==> src/rtl/operand_fetch_if.sv <==
// Handshake and bus bundle between the operand-fetch block and its upstream driver.
// The slave side is the fetch block; the master side supplies writes, fetch requests and ack.
interface operand_fetch_if #(
    parameter int DATA_W = 16,
    parameter int AW     = 3
);
    logic              write;
    logic [AW-1:0]     writenum;
    logic [DATA_W-1:0] data_in;
    logic              start;
    logic [AW-1:0]     rn;
    logic [AW-1:0]     rm;
    logic [1:0]        shift_in;
    logic              ack;
    logic              busy;
    logic              valid;
    logic [DATA_W-1:0] A_out;
    logic [DATA_W-1:0] B_out;
    logic [1:0]        shift_out;

    modport master (
        output write, writenum, data_in, start, rn, rm, shift_in, ack,
        input  busy, valid, A_out, B_out, shift_out
    );

    modport slave (
        input  write, writenum, data_in, start, rn, rm, shift_in, ack,
        output busy, valid, A_out, B_out, shift_out
    );
endinterface

==> src/rtl/operand_fetch.sv <==
// Register file with a single read port and a sequencer that fetches A then B,
// presenting both with the latched shift code under a valid/ack handshake.
module operand_fetch #(
    parameter int DATA_W = 16,
    parameter int NREGS  = 8,
    parameter int AW     = 3
) (
    input logic           clk,
    input logic           reset,
    operand_fetch_if.slave bus
);
    typedef enum logic [1:0] {IDLE, READ_A, READ_B, VALID} state_t;

    state_t            state;
    state_t            next_state;
    logic [DATA_W-1:0] regs [NREGS];
    logic [AW-1:0]     rn_q;
    logic [AW-1:0]     rm_q;
    logic [DATA_W-1:0] a_q;
    logic [DATA_W-1:0] b_q;
    logic [1:0]        shift_q;
    logic [AW-1:0]     rd_addr;
    logic [DATA_W-1:0] rd_data;
    logic              capture;

    function automatic logic in_range(input logic [AW-1:0] addr);
        return int'(addr) < NREGS;
    endfunction

    assign capture = bus.start && ((state == IDLE) || ((state == VALID) && bus.ack));

    always_ff @(posedge clk) begin
        if (reset) state <= IDLE;
        else       state <= next_state;
    end

    always_comb begin
        next_state = state;
        case (state)
            IDLE:    if (bus.start) next_state = READ_A;
            READ_A:  next_state = READ_B;
            READ_B:  next_state = VALID;
            VALID:   if (bus.ack) next_state = bus.start ? READ_A : IDLE;
            default: next_state = IDLE;
        endcase
    end

    // Single read port, steered by which operand is being fetched; a same-cycle
    // write to the read address is forwarded so the fetch sees the new value.
    always_comb begin
        rd_addr = (state == READ_B) ? rm_q : rn_q;
        rd_data = '0;
        if (in_range(rd_addr)) begin
            if (bus.write && (bus.writenum == rd_addr)) rd_data = bus.data_in;
            else                                        rd_data = regs[rd_addr];
        end
    end

    always_ff @(posedge clk) begin
        if (reset) begin
            for (int i = 0; i < NREGS; i++) regs[i] <= '0;
        end else if (bus.write && in_range(bus.writenum)) begin
            regs[bus.writenum] <= bus.data_in;
        end
    end

    always_ff @(posedge clk) begin
        if (reset) begin
            rn_q    <= '0;
            rm_q    <= '0;
            shift_q <= 2'b00;
            a_q     <= '0;
            b_q     <= '0;
        end else begin
            if (capture) begin
                rn_q    <= bus.rn;
                rm_q    <= bus.rm;
                shift_q <= bus.shift_in;
            end
            if (state == READ_A) a_q <= rd_data;
            if (state == READ_B) b_q <= rd_data;
        end
    end

    assign bus.busy      = (state != IDLE);
    assign bus.valid     = (state == VALID);
    assign bus.A_out     = a_q;
    assign bus.B_out     = b_q;
    assign bus.shift_out = shift_q;
endmodule

==> src/flat_wrapper.sv <==
// flat-port wrapper written by rule: the top's interface ports become plain ports
module operand_fetch_flat 
#(
    parameter int DATA_W = 16,
    parameter int NREGS  = 8,
    parameter int AW     = 3
)
  (clk, reset, bus_write, bus_writenum, bus_data_in, bus_start, bus_rn, bus_rm, bus_shift_in, bus_ack, bus_busy, bus_valid, bus_A_out, bus_B_out, bus_shift_out);
  operand_fetch_if #(.DATA_W(DATA_W), .AW(AW)) bus_i ();
  input logic clk;
  input logic reset;
  input wire logic [$bits(bus_i.write)-1:0] bus_write;
  input wire logic [$bits(bus_i.writenum)-1:0] bus_writenum;
  input wire logic [$bits(bus_i.data_in)-1:0] bus_data_in;
  input wire logic [$bits(bus_i.start)-1:0] bus_start;
  input wire logic [$bits(bus_i.rn)-1:0] bus_rn;
  input wire logic [$bits(bus_i.rm)-1:0] bus_rm;
  input wire logic [$bits(bus_i.shift_in)-1:0] bus_shift_in;
  input wire logic [$bits(bus_i.ack)-1:0] bus_ack;
  output wire logic [$bits(bus_i.busy)-1:0] bus_busy;
  output wire logic [$bits(bus_i.valid)-1:0] bus_valid;
  output wire logic [$bits(bus_i.A_out)-1:0] bus_A_out;
  output wire logic [$bits(bus_i.B_out)-1:0] bus_B_out;
  output wire logic [$bits(bus_i.shift_out)-1:0] bus_shift_out;
  assign bus_i.write = bus_write;
  assign bus_i.writenum = bus_writenum;
  assign bus_i.data_in = bus_data_in;
  assign bus_i.start = bus_start;
  assign bus_i.rn = bus_rn;
  assign bus_i.rm = bus_rm;
  assign bus_i.shift_in = bus_shift_in;
  assign bus_i.ack = bus_ack;
  assign bus_busy = bus_i.busy;
  assign bus_valid = bus_i.valid;
  assign bus_A_out = bus_i.A_out;
  assign bus_B_out = bus_i.B_out;
  assign bus_shift_out = bus_i.shift_out;
  operand_fetch #(.DATA_W(DATA_W), .NREGS(NREGS), .AW(AW)) u_core (.clk(clk), .reset(reset), .bus(bus_i));
endmodule
==> config.mk <==
export PLATFORM = ihp-sg13g2
export DESIGN_NAME = operand_fetch_flat
export DESIGN_NICKNAME = d
export VERILOG_FILES = /design/src/rtl/operand_fetch_if.sv /design/src/rtl/operand_fetch.sv /design/src/flat_wrapper.sv
export SDC_FILE = /design/constraint.sdc
export NUM_CORES = 1
export LEC_CHECK = 0
export BUFFER_PORTS_ARGS = -buffer_cell sg13g2_buf_2
export CAP_MARGIN = 0
export CORE_MARGIN = 35
export CORE_UTILIZATION = 60
export CTS_BUF_LIST = sg13g2_buf_16
export CTS_CLUSTER_SIZE = 8
export DETAILED_ROUTE_END_ITERATION = 10
export GPL_ROUTABILITY_DRIVEN = 0
export HOLD_SLACK_MARGIN = 0.08
export PLACE_DENSITY = 0.82
export SLEW_MARGIN = 30
export SYNTH_ARGS = -nofsm -noshare
export SYNTH_HDL_FRONTEND = slang
export SYNTH_SLANG_ARGS = --single-unit
export TNS_END_PERCENT = 20
==> constraint.sdc <==
create_clock -name clk -period 2.1 [get_ports clk]
set_clock_uncertainty 0.2 [all_clocks]
set_input_delay 0.21 -clock clk [delete_from_list [all_inputs] [get_ports clk]]
set_output_delay 0.21 -clock clk [all_outputs]
set_load 0.02 [all_outputs]
## After elaboration in Yosys (flattened, before gate mapping)

Memory sizes are Yosys's and may differ from the RTL's.
Index checks and enable logic that the tools add are counted.

- Bits in registers: 42
- RAM bits: 128
- Bits of input ports: 32
- Output and inout port bits: 36
- Word-level logic and storage cells: 35
- Memories: 1

Memories:

| name | words | width | read ports | clocked after Yosys merged registers in | write ports | RTL line | text |
|---|---|---|---|---|---|---|---|
| u_core.regs | 8 | 16 | 1 | 0 | 8 | operand_fetch.sv:16 | `logic [DATA_W-1:0] regs [NREGS];` |

- Equality and inequality tests: 6
- Mux-type cells: 14
- Reduce and logical (&&, ||, !) cells: 8

Operators with widths:

| operator | count |
|---|---|
| $mux W16 | 2 |
| $reduce_or A16 Y1 | 1 |
| $pmux W2 S4 | 1 |
| $mux W1 | 7 |
| $mux W3 | 2 |
| $eq A2 B2 Y1 const B | 2 |
| $mux W2 | 2 |
| $ne A2 B2 Y1 const B | 2 |
| $eq A3 B3 Y1 | 1 |
| $logic_and A1 B1 Y1 | 3 |
| $eq A2 B1 Y1 const B | 1 |
| $logic_not A2 Y1 | 1 |
| $reduce_and A2 Y1 | 1 |
| $reduce_bool A2 Y1 | 1 |
| $logic_or A1 B1 Y1 | 1 |

## Depth between registers and ports, before layout

Gate-level depths: netlist (run 1).

- Depth after elaboration: 5
- Mapped depth: 10
- Mapped depth without buffers: 6

## Worst setup path after synthesis (run 1)

No wires, ideal clock.

- Path type: register to register
- From: register u_core.state[0]
- To: register u_core.b_q[10] (netlist: u_core.bus.B_out[10])
- Library setup time: 0.122 ns
- Arrival: 1.180 ns
- Required time: 1.778 ns
- Path slack: 0.598 ns
- Stages on the path, launching flop included: 11
- Path buffers: 4
- Clock period less this slack: 1.502 ns
- Cells stage by stage: dfrbpq_1 > buf_8 > nand2b_2 > mux2_2 > buf_8 > xnor2_1 > nand3_1 > o21ai_1 > buf_8 > buf_16 > o21ai_1

- Word-level cells in the longest chain between the ends: 5
- Elaborated cells between the ends (all ways): 6
- Those cells by class: eq/ne (2); mux (2); reduce/logical (1); memory (1)

Ends and longest elaborated chain:

| what | RTL line | text |
|---|---|---|
| from (decl) | operand_fetch.sv:14 | `state_t state;` |
| from (signal assigned) | operand_fetch.sv:34 | `else state <= next_state;` |
| $eq A2 B2 Y1 * | operand_fetch.sv:51, operand_fetch.sv:81 |  |
| branches (longest 4 deep; another with $mem_v2 Z8 W16) | - |  |
| to (signal assigned) | operand_fetch.sv:81 | `if (state == READ_B) b_q <= rd_data;` |
| to (decl) | operand_fetch.sv:20 | `logic [DATA_W-1:0] b_q;` |

Mark *: on every way between the ends.
A chain may end at the register's enable or synchronous reset.

## Worst setup path after layout (run 1)

- From: register u_core.state[1]
- To: register u_core.rm_q[1]

- Word-level cells in the longest chain between the ends: 4
- Elaborated cells between the ends (all ways): 5
- Those cells by class: eq/ne (1); reduce/logical (4)

Ends and longest elaborated chain:

| what | RTL line | text |
|---|---|---|
| $eq A2 B2 Y1 | operand_fetch.sv:30 | `assign capture = bus.start && ((state == IDLE) \|\| ((state == VALID) && bus.ack));` |
| $logic_and A1 B1 Y1 | operand_fetch.sv:30 |  |
| $logic_or A1 B1 Y1 * | operand_fetch.sv:30 |  |
| $logic_and A1 B1 Y1 * | operand_fetch.sv:30 |  |
| to (signal assigned) | operand_fetch.sv:77 | `rm_q <= bus.rm;` |
| to (decl) | operand_fetch.sv:18 | `logic [AW-1:0] rm_q;` |

Mark *: on every way between the ends. The rest lies on a longest branch, timed or not.

==> summary.txt, run 1 <==
Status -> complete, but fails checks
Failing checks -> max-fanout violations
Post-DP HPWL -> 24.7 mm
RSZ-0062 raised after global routing -> false
Synthesized flop and latch total -> 170
RR Startpoint -> u_core.state[1]
Flop pwr share -> 0.464
Largest net degree at the start of global routing -> 17
WHS Endpoint -> u_core.regs[4][2]
Wire length on Metal4 -> 1.91 mm
Clk pin slew, worst setup/hold paths -> 0.02 ns
Number of cells on the worst reg-to-reg path -> 8
Hold Crit Start -> u_core.regs[4][2]
FF-to-FF End -> u_core.rm_q[1]
Antenna diodes -> 0
TritonCTS clock tree -> built
Clock power share -> 0.470
Post-synth cell types -> 31
Synthesis warning total -> 1
Min Tclk post-route -> 1.95 ns
Max-fanout violation count -> 1
# IOs -> 68
Slew @ Worst Pin -> 0.578 ns
Initial Utilization -> 0.614
Placement Rows -> 42
Core ar. -> 25800 sq um
Internal -> 8.21 mW
CTS Buf Count -> 49
Switching share of total power -> 0.167
Syn avg cell area -> 16.8 sq um
Vias in the first global route -> 7618
Final hold vios -> 0
Full die area -> 54000 sq um
Rel. slew slack -> 0.770
Reg2reg setup slack -> 0.15 ns
Routed wire length -> 34.5 mm
Die X -> 232 um
DP Cell Count -> 1200
Setup violations, final -> 0
Largest cells by area after synthesis -> dfrbpq_1, o21ai_1, nand2b_1
CP required -> 2.07 ns
CP Data Arrival Time -> 1.92 ns
Comb power frac -> 0.066
Drc violations -> 0
Max frequency -> 0.512 GHz
Die Y -> 232 um
Max Slew Vio Count -> 0
Syn-to-layout area delta -> 29.4%
Yosys top cell area share -> 0.526
Crit Path Max Fanout -> 8
Proportion of layout cells with a drive suffix above 1 -> 0.104
H-tree depth -> 5
Hold Path Cell Cnt -> 2
TAP cells -> 0
Non-filler cells, final -> 1293
Hold WS -> 0.0957 ns
Leak pwr -> 494 nW
PortBufs -> 67
Worst skew pair latency -> 0.30 ns
Post-route ant nets -> 0
Mapped Cells -> 940
Peak VDD IR -> 16.5 mV
DRT iter0 DRCs -> 451
Post-CTS sizing -> 0
Post-synthesis sequential area ratio -> 0.526
Clock Tree Root -> buf_16
Via count -> 7557
Wl on Metal2 -> 19.4 mm
Tcrit/Tclk final -> 0.929
Via density -> 5.84
Maxcap violations -> 0
Crit start category -> register
Cell Area, Synth -> 15800 sq um
Net switching power -> 1.65 mW
Gr usage total -> 0.0838
Pwr/cell area -> 481 nW/um^2
CP Capture Type -> register
Critical path type -> reg2reg
Routed wire per std cell -> 26.7 um
Final setup TNS -> 0 ns
Initial DRT Pass Iterations -> 5
Initial antenna violation count -> 0
# clock sinks -> 170
Routed wl Metal3 -> 13.3 mm
Grt total ovfl -> 0
Clk buf depth -> 3
HP Class -> reg2reg
Synth area leader -> dfrbpq_1
CTS Hold Bufs -> 34
Post-CTS setup buffers -> 0
Nets -> 1317
Global-route wire length before repair -> 53.6 mm
-- power groups by stage --
stage	clock network, mW	registers [mW]	logic [mW]
6_report	4.63	4.57	0.652
5_1_grt	4.79	4.58	0.711
2_1_floorplan	0	4.61	0.415
3_3_place_gp	0	4.60	0.582
4_1_cts	4.65	4.57	0.642
3_5_place_dp	0	4.60	0.593
-- cell usage after synthesis, drive strengths merged --
cell,count
dfrbpq,170
o21ai,164
nand2,150
nand2b,136
buf,87
nor2,72
mux2,63
a22oi,32
or4,15
a21oi,11
nor3,10
nor2b,7
inv,4
nand3,4
and2,3
xnor2,3
and4,2
mux4,2
or2,2
and3,1
nand4,1
tiehi,1
-- sequential cells by signal (all words and copies together), names as in the netlist --
name	count
u_core.rm_q	3
u_core.rn_q	3
u_core.bus.shift_out	2
u_core.regs	128
u_core.bus.B_out	16
u_core.bus.A_out	16
u_core.state	2
-- worst max-delay path: stages (launching register included) --
cell           delay [ns]
dfrbpq_1             0.23
and2_1               0.13
nand2_1              0.07
nand2_1              0.08
and2_1               0.20
nand2_1              0.09
dlygate4sd3_1        0.39
a21oi_1              0.07
dlygate4sd3_1        0.38
-- per-stage QoR --
step	setup WS (ns)	util	instance area (sq um)	total power, mW
5_1_grt	0.0524	0.795	20500	10.1
2_1_floorplan	0.598	-	17000	5.02
4_1_cts	0.159	0.795	20500	9.87
6_report	0.149	0.795	20500	9.86
3_3_place_gp	0.293	0.685	17600	5.18
3_5_place_dp	0.131	0.685	17600	5.20
-- layout by cell type (no fill, tap or decap), types with 3 or more instances in the layout --
master	count
a22oi_1	32
and2_1	3
xnor2_1	3
nand2_1	150
buf_1	100
inv_1	14
dfrbpq_1	170
dlygate4sd3_1	34
nand2b_1	135
nand3_1	4
buf_2	74
nor2b_1	7
o21ai_1	164
buf_16	49
mux2_1	62
or4_1	15
nor2_1	71
nor3_1	8
a21oi_1	9
tiehi	170
-- layout make-up --
class                   instances  area, sq um
clock inverters                10         54.4
multi-input cells             678         6590
flip-flops and latches        170         8330
repair buffers                212         2030
inverters                       4         21.8
fillers                       981         5280
clock buffers                  49         2220
tie cells                     170         1230
-- worst max path at each step --
stage / start / end / slack [ns] / cells past startpoint
after global routing: u_core.state[1] / u_core.rm_q[1] / 0.05 / 8
after global placement: u_core.state[0] / u_core.bus.A_out[6] / 0.29 / 8
final: u_core.state[1] / u_core.rm_q[1] / 0.15 / 8
after floorplan: u_core.state[0] / u_core.bus.B_out[10] / 0.60 / 10
after CTS: u_core.state[0] / u_core.bus.A_out[6] / 0.16 / 8
after detailed placement: u_core.state[0] / u_core.bus.A_out[6] / 0.13 / 8
-- logic make-up (layout without fill, tap and decap cells) --
group / after synthesis / in the layout / synth area share
compound gates: 207 / 207 / 0.123
xor+xnor: 3 / 3 / 0.00275
buf+inv: 91 / 275 / 0.0569
flops: 170 / 170 / 0.526
mux: 65 / 65 / 0.0772
other cells: 1 / 170 / 0.000459
simple gates: 403 / 403 / 0.213
-- routing by layer --
metal / GRT usage / vias up / part of all wire
Metal1: - / 3815 / -
Metal2: 0.227 / 3451 / 0.56
Metal3: 0.117 / 291 / 0.38
Metal4: 0.00220 / 0 / 0.055
Metal5: 0 / - / 0
Power figures use the tool's default switching activity.
==> run 2: changes to the inputs <==
--- a/config.mk
+++ b/config.mk
@@ -7,14 +7,17 @@
 export LEC_CHECK = 0
 export BUFFER_PORTS_ARGS = -buffer_cell sg13g2_buf_2
 export CAP_MARGIN = 0
+export CELL_PAD_IN_SITES_DETAIL_PLACEMENT = 0
+export CELL_PAD_IN_SITES_GLOBAL_PLACEMENT = 1
 export CORE_MARGIN = 35
-export CORE_UTILIZATION = 60
+export CORE_UTILIZATION = 49
 export CTS_BUF_LIST = sg13g2_buf_16
 export CTS_CLUSTER_SIZE = 8
 export DETAILED_ROUTE_END_ITERATION = 10
 export GPL_ROUTABILITY_DRIVEN = 0
 export HOLD_SLACK_MARGIN = 0.08
-export PLACE_DENSITY = 0.82
+export PLACE_DENSITY_LB_ADDON = 0.1
+export SETUP_SLACK_MARGIN = 0.05
 export SLEW_MARGIN = 30
 export SYNTH_ARGS = -nofsm -noshare
 export SYNTH_HDL_FRONTEND = slang
==> run 2 against run 1 <==
The flow still finishes with violations (max-fanout violations). Count of clock-buffer cells in the layout unchanged. Critical endpoint is now u_core.bus.A_out[7]. Cell area increased by 0.12%. Cell count increased by 0.23%. Sequential share of layout area about the same. Register-to-register slack improved by 0.07 ns. First-iteration DRC count decreased by 29%. Total power about the same. Utilization decreased by 14 points. Wire length decreased by 4.3%. Non-clock buffer count increased by 3. Flip-flop and latch count unchanged.
==> summary.txt, run 2 (synthesis gave the netlist of run 1 again) <==
Min Tclk post-route -> 1.88 ns (-0.0740 ns)
Post-layout util -> 0.657 (-0.138)
Max-fanout violation count -> 1 (unchanged)
Post-route ant nets -> 0 (unchanged)
Leak pwr -> 803 nW (+62%)
Full die area -> 62300 sq um (+15%)
Hold Path Cell Cnt -> 2 (unchanged)
CP Data Arrival Time -> 1.83 ns (-0.09 ns)
Area of the multi-input gates -> 6590 sq um (unchanged)
Peak VDD IR -> 11.0 mV (-34%)
Via density -> 5.44 (-6.9%)
FF-to-FF End -> u_core.bus.A_out[7]
Largest net degree at the start of global routing -> 17 (unchanged)
Pwr/cell area -> 481 nW/um^2 (about the same)
WHS Endpoint -> u_core.regs[4][11]
Max reg flops -> 128 (unchanged)
Initial DRT Pass Iterations -> 4 (-1)
Rel. slew slack -> 0.791 (+0.0216)
Vias in the first global route -> 7419 (-2.6%)
Placement Rows -> 46 (+9.5%)
Drc violations -> 0 (unchanged)
Final setup TNS -> 0 ns (unchanged)
Cell mode on critical path -> buf_1
Routed wire per std cell -> 25.5 um (-4.5%)
Worst skew pair latency -> 0.29 ns (about the same)
Post-DP HPWL -> 24.7 mm (about the same)
RSZ-0062 raised after global routing -> false
Proportion of layout cells with a drive suffix above 1 -> 0.106 (+0.00285)
Maxcap violations -> 0 (unchanged)
Critical Path Slowest Stage Cell -> buf_1
CTS Buf Count -> 49 (unchanged)
Non-filler cells, final -> 1296 (+0.23%)
Failing checks -> max-fanout violations
Nets -> 1320 (+0.23%)
Slowest Stage Delay on Critical Path -> 0.26 ns (-0.13 ns)
# clock sinks -> 170 (unchanged)
# IOs -> 68 (unchanged)
Fillers -> 1557 (+59%)
Final hold vios -> 0 (unchanged)
Critical path type -> reg2reg
Max frequency -> 0.533 GHz (+3.9%)
Grt total ovfl -> 0 (unchanged)
Hold Crit Start -> u_core.regs[4][11]
DRT iter0 DRCs -> 322 (-29%)
Antenna diodes -> 0 (unchanged)
Reg with most FFs -> u_core.regs
Via count -> 7055 (-6.6%)
Max Slew Vio Count -> 0 (unchanged)
Most frequent cells in the layout -> dfrbpq_1, tiehi, o21ai_1, nand2_1, nand2b_1
Initial Utilization -> 0.507 (-0.107)
Clk pin slew, worst setup/hold paths -> 0.02 ns (about the same)
Reg2reg setup slack -> 0.22 ns (+0.07 ns)
Tcrit/Tclk final -> 0.894 (-0.0352)
TritonCTS clock tree -> built
HP Class -> reg2reg
Gr usage total -> 0.0698 (-0.0139)
CP required -> 2.05 ns (-0.02 ns)
Slew @ Worst Pin -> 0.523 ns (-0.0541 ns)
Die Y -> 250 um (+7.4%)
TAP cells -> 0 (unchanged)
DP Cell Count -> 1203 (+0.25%)
Status -> complete, but fails checks
PortBufs -> 67 (unchanged)
H-tree depth -> 5 (unchanged)
Crit path cell chain -> nand2b_2 -> mux2_2 -> buf_1 -> buf_1 -> mux2_1 -> nor2_1 -> or4_1 -> o21ai_1
Clock Tree Root -> buf_16
Global-route wire length before repair -> 50.6 mm (-5.5%)
Crit start category -> register
Setup violations, final -> 0 (unchanged)
Total power -> 9.86 mW (about the same)
Die X -> 250 um (+7.4%)
CP Capture Type -> register
Clk buf depth -> 3 (unchanged)
Sequential Area -> 8330 sq um (unchanged)
Number of cells on the worst reg-to-reg path -> 8 (unchanged)
Core ar. -> 31200 sq um (+21%)
Syn-to-layout area delta -> 29.6%
Worst Setup SP -> u_core.state[0]
Crit Path Max Fanout -> 8 (unchanged)
RR Startpoint -> u_core.state[0]
Initial antenna violation count -> 0 (unchanged)
Routed wire length -> 33.0 mm (-4.3%)
run 2: cell types whose count changed in the layout (fill, tap and decap cells not counted):
cell | previous run | this run
buf_4 | 2 | 1
buf_1 | 100 | 99
buf_2 | 74 | 79
run 2: stage by stage:
| step | setup slack [ns] | hold slack (ns) | cell area (sq um) |
|---|---|---|---|
| 6_report | 0.223 | 0.0953 | 20500 |
| 5_1_grt | 0.0894 | 0.110 | 20500 |
| 4_1_cts | 0.209 | 0.0983 | 20500 |
| 3_5_place_dp | 0.198 | 0.0903 | 17700 |
| 3_3_place_gp | 0.267 | 0.0858 | 17700 |
| 2_1_floorplan | 0.598 | 0.0773 | 17000 |
run 2: critical path, delay by kind of cell, from the launching register on:
kind            cells  cell delay, ns
simple gates        3            0.42
mux                 2            0.35
buf+inv             2            0.47
compound gates      1            0.10
flops               1            0.20
run 2: power by group:
part           total (mW)  switching, mW  internal [mW]
registers            4.57         0.0418           4.53
logic               0.641          0.354          0.287
clock network        4.65           1.26           3.39
total                9.86           1.66           8.21
run 2: area by class of cell:
cell class,instances,area share
flip-flops and latches,170,0.406
multi-input cells,678,0.321
clock buffers,49,0.108
repair buffers,215,0.100
tie cells,170,0.0602
clock inverters,10,0.00266
inverters,4,0.00106
run 2: what timing repair did:
item	CTS	global route
hold buffers	34	0
resized for setup	0	0
setup buffers	0	0
hold endpoints to repair	120	0
setup endpoints to repair	0	0
run 2: metal layers:
metal,track usage,vias up,routed length (um)
Metal1,-,3830,-
Metal2,0.175,3121,18100
Metal3,0.111,102,14100
Metal4,0,2,800
Metal5,0,-,12
run 2: how the worst max path moves through the flow:
stage | to | slack (ns)
global route | u_core.bus.B_out[6] | 0.09
floorplan | u_core.bus.B_out[10] | 0.60
detailed placement | u_core.bus.B_out[5] | 0.20
finish | u_core.bus.A_out[7] | 0.22
CTS | u_core.bus.A_out[6] | 0.21
global placement | u_core.bus.A_out[7] | 0.27
